### src/rtl/sha512_pad.sv
// sha512_pad: SHA-512 message front end.
// Accepts a byte stream and pads it: a 0x80 marker, zero fill, then a 128-bit
// big-endian bit length. The result leaves as 1024-bit chunks with first/last
// markers. Byte k of the buffer sits at chunk[1023-8k -: 8], so message word 0
// of the compressor lands in chunk[1023:960].
module sha512_pad #(
  parameter int LEN_W = 61
) (
  input  logic          clk,
  input  logic          reset,
  input  logic          in_valid,
  output logic          in_ready,
  input  logic [7:0]    in_data,
  input  logic          in_last,
  output logic          chunk_valid,
  input  logic          chunk_ready,
  output logic [1023:0] chunk,
  output logic          chunk_first,
  output logic          chunk_last
);

  typedef enum logic [1:0] {
    S_FILL = 2'd0,
    S_PAD  = 2'd1,
    S_TAIL = 2'd2,
    S_SEND = 2'd3
  } state_t;

  state_t            state_q, state_d;
  logic [6:0]        idx_q, idx_d;
  logic [LEN_W-1:0]  cnt_q, cnt_d;
  logic              first_q, first_d;
  logic              final_q, final_d;
  logic              tail_pad_q, tail_pad_d;
  logic              tail_pend_q, tail_pend_d;

  // The buffer is cleared in one cycle on every chunk hand-off, so it lives in
  // flops rather than RAM; zero fill then comes for free.
  logic [7:0]        buf_q [128];
  logic [7:0]        buf_d [128];

  logic              in_fire;
  logic              chunk_fire;
  logic              pad_mark;
  logic              len_wr;
  logic              tail_mark;
  logic [127:0]      len_field;

  // Bit length of the message; cnt_q already includes the final byte when
  // PAD or TAIL runs.
  assign len_field  = {{(128-LEN_W-3){1'b0}}, cnt_q, 3'b000};

  assign in_fire    = (state_q == S_FILL) && in_valid;
  assign chunk_fire = (state_q == S_SEND) && chunk_ready;
  // idx_q == 0 in PAD means the buffer is full (128 bytes): no room for 0x80.
  assign pad_mark   = (state_q == S_PAD) && (idx_q != 7'd0);
  // The length fits behind the marker only when at most 111 bytes are used.
  assign len_wr     = ((state_q == S_PAD) && (idx_q != 7'd0) && (idx_q <= 7'd111))
                    || (state_q == S_TAIL);
  assign tail_mark  = (state_q == S_TAIL) && tail_pad_q;

  // Per-byte next value: clear on hand-off, else data, marker or length.
  for (genvar gi = 0; gi < 128; gi++) begin : g_byte
    localparam bit IS_LEN  = (gi >= 112);
    localparam bit IS_HEAD = (gi == 0);

    assign buf_d[gi] = chunk_fire                            ? 8'h00 :
                       (in_fire  && (idx_q == 7'(gi)))       ? in_data :
                       (pad_mark && (idx_q == 7'(gi)))       ? 8'h80 :
                       (tail_mark && IS_HEAD)                ? 8'h80 :
                       (len_wr && IS_LEN)                    ? len_field[8*(127-gi) +: 8] :
                                                               buf_q[gi];

    assign chunk[8*(127-gi) +: 8] = buf_q[gi];
  end

  // Buffer register: cleared by reset, otherwise loads the per-byte next value.
  always_ff @(posedge clk or negedge reset) begin
    if (!reset) begin
      for (int i = 0; i < 128; i++) begin
        buf_q[i] <= 8'h00;
      end
    end else begin
      buf_q <= buf_d;
    end
  end

  // Control state register.
  always_ff @(posedge clk or negedge reset) begin
    if (!reset) begin
      state_q     <= S_FILL;
      idx_q       <= 7'd0;
      cnt_q       <= '0;
      first_q     <= 1'b1;
      final_q     <= 1'b0;
      tail_pad_q  <= 1'b0;
      tail_pend_q <= 1'b0;
    end else begin
      state_q     <= state_d;
      idx_q       <= idx_d;
      cnt_q       <= cnt_d;
      first_q     <= first_d;
      final_q     <= final_d;
      tail_pad_q  <= tail_pad_d;
      tail_pend_q <= tail_pend_d;
    end
  end

  // Next-state and handshake outputs; everything defaults to hold / idle.
  always_comb begin
    state_d     = state_q;
    idx_d       = idx_q;
    cnt_d       = cnt_q;
    first_d     = first_q;
    final_d     = final_q;
    tail_pad_d  = tail_pad_q;
    tail_pend_d = tail_pend_q;
    in_ready    = 1'b0;
    chunk_valid = 1'b0;
    chunk_first = 1'b0;
    chunk_last  = 1'b0;

    case (state_q)
      S_FILL: begin
        in_ready = 1'b1;
        if (in_valid) begin
          idx_d = idx_q + 7'd1;
          cnt_d = cnt_q + LEN_W'(1);
          if (in_last) begin
            state_d = S_PAD;
          end else if (idx_q == 7'd127) begin
            final_d = 1'b0;
            state_d = S_SEND;
          end
        end
      end

      S_PAD: begin
        if (idx_q == 7'd0) begin
          // Buffer full: marker and length both go into a tail chunk.
          final_d     = 1'b0;
          tail_pend_d = 1'b1;
          tail_pad_d  = 1'b1;
        end else if (idx_q >= 7'd112) begin
          // Marker fits, length does not: tail chunk carries only the length.
          final_d     = 1'b0;
          tail_pend_d = 1'b1;
          tail_pad_d  = 1'b0;
        end else begin
          final_d     = 1'b1;
        end
        state_d = S_SEND;
      end

      S_TAIL: begin
        final_d     = 1'b1;
        tail_pend_d = 1'b0;
        state_d     = S_SEND;
      end

      S_SEND: begin
        chunk_valid = 1'b1;
        chunk_first = first_q;
        chunk_last  = final_q;
        if (chunk_ready) begin
          idx_d   = 7'd0;
          first_d = 1'b0;
          if (final_q) begin
            cnt_d   = '0;
            first_d = 1'b1;
            state_d = S_FILL;
          end else if (tail_pend_q) begin
            state_d = S_TAIL;
          end else begin
            state_d = S_FILL;
          end
        end
      end

      default: begin
        state_d = S_FILL;
      end
    endcase
  end

endmodule

### config.mk
export PLATFORM = ihp-sg13g2
export DESIGN_NAME = sha512_pad
export DESIGN_NICKNAME = d
export VERILOG_FILES = /design/src/rtl/sha512_pad.sv
export SDC_FILE = /design/constraint.sdc
export NUM_CORES = 2
export LEC_CHECK = 0
export BUFFER_PORTS_ARGS = -buffer_cell sg13g2_buf_4
export CELL_PAD_IN_SITES_DETAIL_PLACEMENT = 0
export CELL_PAD_IN_SITES_GLOBAL_PLACEMENT = 1
export CORE_ASPECT_RATIO = 1.2
export CORE_MARGIN = 24
export CORE_UTILIZATION = 40
export DETAILED_ROUTE_END_ITERATION = 6
export PLACE_DENSITY_LB_ADDON = 0.2
export SLEW_MARGIN = 10
export SYNTH_ARGS = -nofsm -noshare
export SYNTH_HDL_FRONTEND = slang
export SYNTH_SLANG_ARGS = --single-unit
### constraint.sdc
create_clock -name clk -period 1.4 [get_ports clk]
set_clock_uncertainty 0.05 [all_clocks]
set_input_delay 0.07 -clock clk [delete_from_list [all_inputs] [get_ports clk]]
set_output_delay 0.07 -clock clk [all_outputs]
set_load 0.1 [all_outputs]
**Word level (Yosys, flattened, before mapping)**

Index checks and enable logic that the tools add are counted.

- Output and inout port bits: 1,028
- Flip-flop bits (word level): 1,098
- Input port bits: 13
- Logic and storage cells: 1,105

- Equality and inequality tests: 137
- Magnitude comparators: 2
- Reductions and logical operators: 405
- Muxes and demuxes: 424
- Add/subtract/negate cells: 2

Operators by type and width:

| kind | number |
|---|---|
| $mux W8 | 394 |
| $eq A7 B7 Y1 const B | 64 |
| $reduce_bool A3 Y1 | 112 |
| $logic_and A1 B1 Y1 | 261 |
| $eq A7 B6 Y1 const B | 32 |
| $mux W61 | 3 |
| $pmux W61 S2 | 1 |
| $eq A7 B5 Y1 const B | 16 |
| $reduce_bool A4 Y1 | 17 |
| $add A61 B1 Y61 const B | 1 |
| $eq A7 B4 Y1 const B | 8 |
| $eq A7 B3 Y1 const B | 4 |
| $eq A7 B2 Y1 const B | 2 |
| $mux W1 | 14 |
| $mux W7 | 2 |
| $pmux W7 S2 | 1 |
| $mux W2 | 6 |
| $ne A2 B2 Y1 const B | 4 |
| $reduce_and A4 Y1 | 2 |
| $add A7 B1 Y7 const B | 1 |
| $eq A7 B1 Y1 const B | 1 |
| $ge A7 B7 Y1 const B | 1 |
| $le A7 B7 Y1 const B | 1 |
| $logic_not A7 Y1 | 1 |
| 15 further kinds | 21 |

**Depth between registers and ports, before layout**

- Word-level depth: 8
- Mapped depth: 11
- Gate-level depth less buffers: 5

**Worst setup path before layout**

OpenSTA, ideal clock, no wires.

- Kind: flip-flop to output port
- From: register state_q[0]
- To: output port chunk_first
- Required time: 1,280 ps
- Stages on the path, launching flop included: 8
- Path slack: -143 ps
- Arrival: 1,423 ps
- Buffers on the path: 4
- Path through: dfrbpq_1 buf_4 buf_8 and2_1 buf_1 buf_2 inv_1 nor2_1

- Longest elaborated chain between the ends: 2

Ends and longest elaborated chain:

| item | line | RTL |
|---|---|---|
| start: declaration | 29 | `state_t state_q, state_d;` |
| start signal: assignment | 99 | `state_q <= state_d;` |
| $eq A2 B2 Y1 | 123 | `case (state_q)` |
| $mux W1 | 123 |  |
| end: declaration | 18 | `output logic chunk_first,` |

Every way passes these cells.

**Worst setup path after layout**

- From: register idx_q[4]
- To: register buf_q (netlist bit chunk[47])

- Longest elaborated chain between the ends: 6

Ends and longest elaborated chain:

| item | line | RTL |
|---|---|---|
| start: declaration | 30 | `logic [6:0] idx_q, idx_d;` |
| start signal: assignment | 100 | `idx_q <= idx_d;` |
| branches (longest 6 deep; another with $le A7 B7 Y1) | n/a |  |
| end signal: assignment | 84 | `buf_q <= buf_d;` |
| end: declaration | 39 | `logic [7:0] buf_q [128];` |

Parallel ways; which one is timed is not known.
A chain may end at the register's enable or synchronous reset.

==> results.json <==
{
  "dp_hpwl_um": 243100,
  "die_w_um": 470.9,
  "syn_to_final_growth_pct": 39.69,
  "clk_pin_slew_ns": 0.03,
  "critPathRequiredTime_ns": 1.67,
  "grt-ovfl-total": 0,
  "tns_ns": -3.776,
  "clkSinkCount": 1098,
  "wl_metal4_um": 11030,
  "htree_levels": 5,
  "violations": "fanout limit, setup timing",
  "die_area_um2": 261500,
  "dr.first_iter.drc_count": 2726,
  "instances_no_fill": 6448,
  "rsz0062_at_grt": "yes",
  "clock_latency_ns": 0.44,
  "slew_headroom_pct": 87.54,
  "antenna_found_initial": 2,
  "cap_viol_max_count": 0,
  "netlist_area_um2": 85830,
  "n_antenna_cell": 0,
  "ys_types": 39,
  "vias_per_cell": 6.406,
  "drt_first_pass_iters": 5,
  "fp-row-count": 133,
  "start_util_pct": 40.42,
  "metal2_length_um": 142800,
  "slew_viol_final": 0,
  "multi_input_area_um2": 22920,
  "max_freq_ghz": 0.6806,
  "critPathKind": "flip-flop to flip-flop",
  "period_needed_ns": 1.469,
  "worst_slew_pin_slew_ns": 0.3123,
  "syn_area_per_cell_um2": 18.77,
  "post-place-cells": 6120,
  "synth_area_leader_cell": "dfrbpq_1",
  "syn-num-nets": 4587,
  "fin_crit_sh_pct": 104.9,
  "synth-seq-area-share_pct": 62.68,
  "arrival_ns": 1.74,
  "grt_max_degree": 17,
  "synth-warning-count": 1,
  "tap_cells": 0,
  "min-delay-path-class": "input pin to flip-flop",
  "post-route-drc-count": 0,
  "worst_slack_ns": -0.06920,
  "io_pins": 1041,
  "highest_layer": "Metal5",
  "start_kind": "flip-flop",
  "dr_wl_metal3_um": 146800,
  "yosys-top-cells-area": "dfrbpq_1 63%, a22oi_1 7.0%, o21ai_1 4.1%",
  "grt_pass1_vias": 42319,
  "wl_per_cell_um": 46.71,
  "total_power_mw": 85.48,
  "cts_tree": "done",
  "n_fill_cell": 11012,
  "synth_top_cell_area_share_pct": 62.68,
  "leakage_nw": 6900,
  "crit_path_end_kind": "flip-flop",
  "port_buffers": 1040,
  "wl_um": 301200,
  "place.gp.congestion": 0.6591,
  "nets": 6452,
  "crit_path_max_fanout": 6,
  "vdd_drop_max_uv": 19960,
  "ys_seq_elements": 1098,
  "clockBufferDepth": 4,
  "finalSetupViolations": 220,
  "via_count": 41306,
  "cts_buffers": 187,
  "die_h_um": 555.4,
  "status": "finished with violations",
  "drive_above_1_share_pct": 33.82,
  "seqCellArea_um2": 53810,
  "cts_root_buf": "buf_16",
  "drv_fanout": 1,
  "final_antenna_net_count": 0,
  "grt_pass1_wl_um": 407700,
  "hold_viol": 0,
  "fp.coreArea_um2": 212400,
  "syn_inst": 4574,
  "powerDensity_nw_per_um2": 712.9,
  "track_usage_pct": 14.35
}
## placed cells by master (no fill, tap or decap), drive strengths merged, types with 41 or more instances in the layout
master and instances:
buf 2454, nor3 66, dfrbpq 1098, a21o 124, o21ai 386, a21oi 182, nor2 263, a22oi 557
inv 610, nor4 58, nand2 380, nand3 41
## critical path: stages, from the launching register on
cell and delay [ns]:
dfrbpq_2 0.22, buf_2 0.10, nand3_1 0.13, nor3_2 0.19
buf_8 0.13, buf_2 0.08, a221oi_1 0.11, buf_1 0.11
nor4_2 0.14, a21o_1 0.10
## synthesized netlist by cell type (all sizes together)
library cell,number
dfrbpq,1098
inv,610
buf,592
a22oi,557
o21ai,386
nand2,380
nor2,263
a21oi,182
a21o,124
nor3,66
nor4,58
nand3,41
and2,30
nand4,30
mux2,28
nor2b,22
a221oi,19
nand2b,18
or3,17
xor2,17
or2,11
and3,9
xnor2,6
and4,5
nand3b,4
or4,1
## logic make-up after synthesis
logic type,Yosys count,synth area share [%]
AOI/OAI and AO/OA,1268,15.24
buffers and inverters,1202,11.63
DFF,1098,62.68
and+or+nand+nor,955,9.473
muxes,28,0.5920
xor gates and xnor gates,23,0.3891
## layout make-up
class / instances / area share (%)
clock buffer: 198 / 7.491
multi-input combinational: 2274 / 19.12
inverter: 610 / 2.780
sequential: 1098 / 44.88
timing repair buffer: 2268 / 25.73
## registers in the layout, indices dropped and copies added, names as in the netlist
signal       cells
chunk         1024
state_q          2
tail_pad_q       1
final_q          1
idx_q            7
tail_pend_q      1
first_q          1
cnt_q           61
## stage by stage
stage / hold slack (ns) / util, % / area [um2] / setup slack (ns)
3_3_place_gp: 0.2242 / 50.56 / 107400 / -0.2735
3_5_place_dp: 0.2262 / 50.57 / 107400 / -0.2462
2_1_floorplan: 0.1170 / - / 85870 / -0.03483
5_1_grt: 0.09846 / 56.46 / 119900 / -0.1336
4_1_cts: 0.08702 / 55.60 / 118100 / -0.08161
6_report: 0.2037 / 56.46 / 119900 / -0.06920
## metal layers
layer,GRT usage (%),vias to the layer above
Metal1,-,19824
Metal2,32.21,20350
Metal4,0.6270,18
Metal3,25.09,1114
Metal5,0.08372,-
## path summary, 6_finish.rpt
check                           startpoint    endpoint  slack, ns  depth (start not counted)
max in group asynchronous            reset  chunk[571]       0.30                          5
worst min register to register    chunk[5]    chunk[5]       0.23                          2
min in group asynchronous            reset  chunk[981]       0.28                          2
worst max-delay path              idx_q[4]   chunk[47]      -0.07                          9
worst min-delay path              in_valid  state_q[0]       0.20                          4
worst max register to register    idx_q[4]   chunk[47]      -0.07                          9
## what timing repair did
action                                  in CTS  in global routing
hold buffers                                12                  0
endpoints found under the setup margin     953               1072
setup buffers                               72                 50
gates resized for setup                    178                238
endpoints found under the hold margin      145                  0
pin swaps                                   51                101
## power breakdown
group	switching [mW]	total [mW]	internal (mW)
combinational	7.48	11.6	4.08
sequential	0.187	43.2	43.0
clock	10.1	30.7	20.6
total	17.8	85.5	67.7
(Power assumes the default switching activity.)
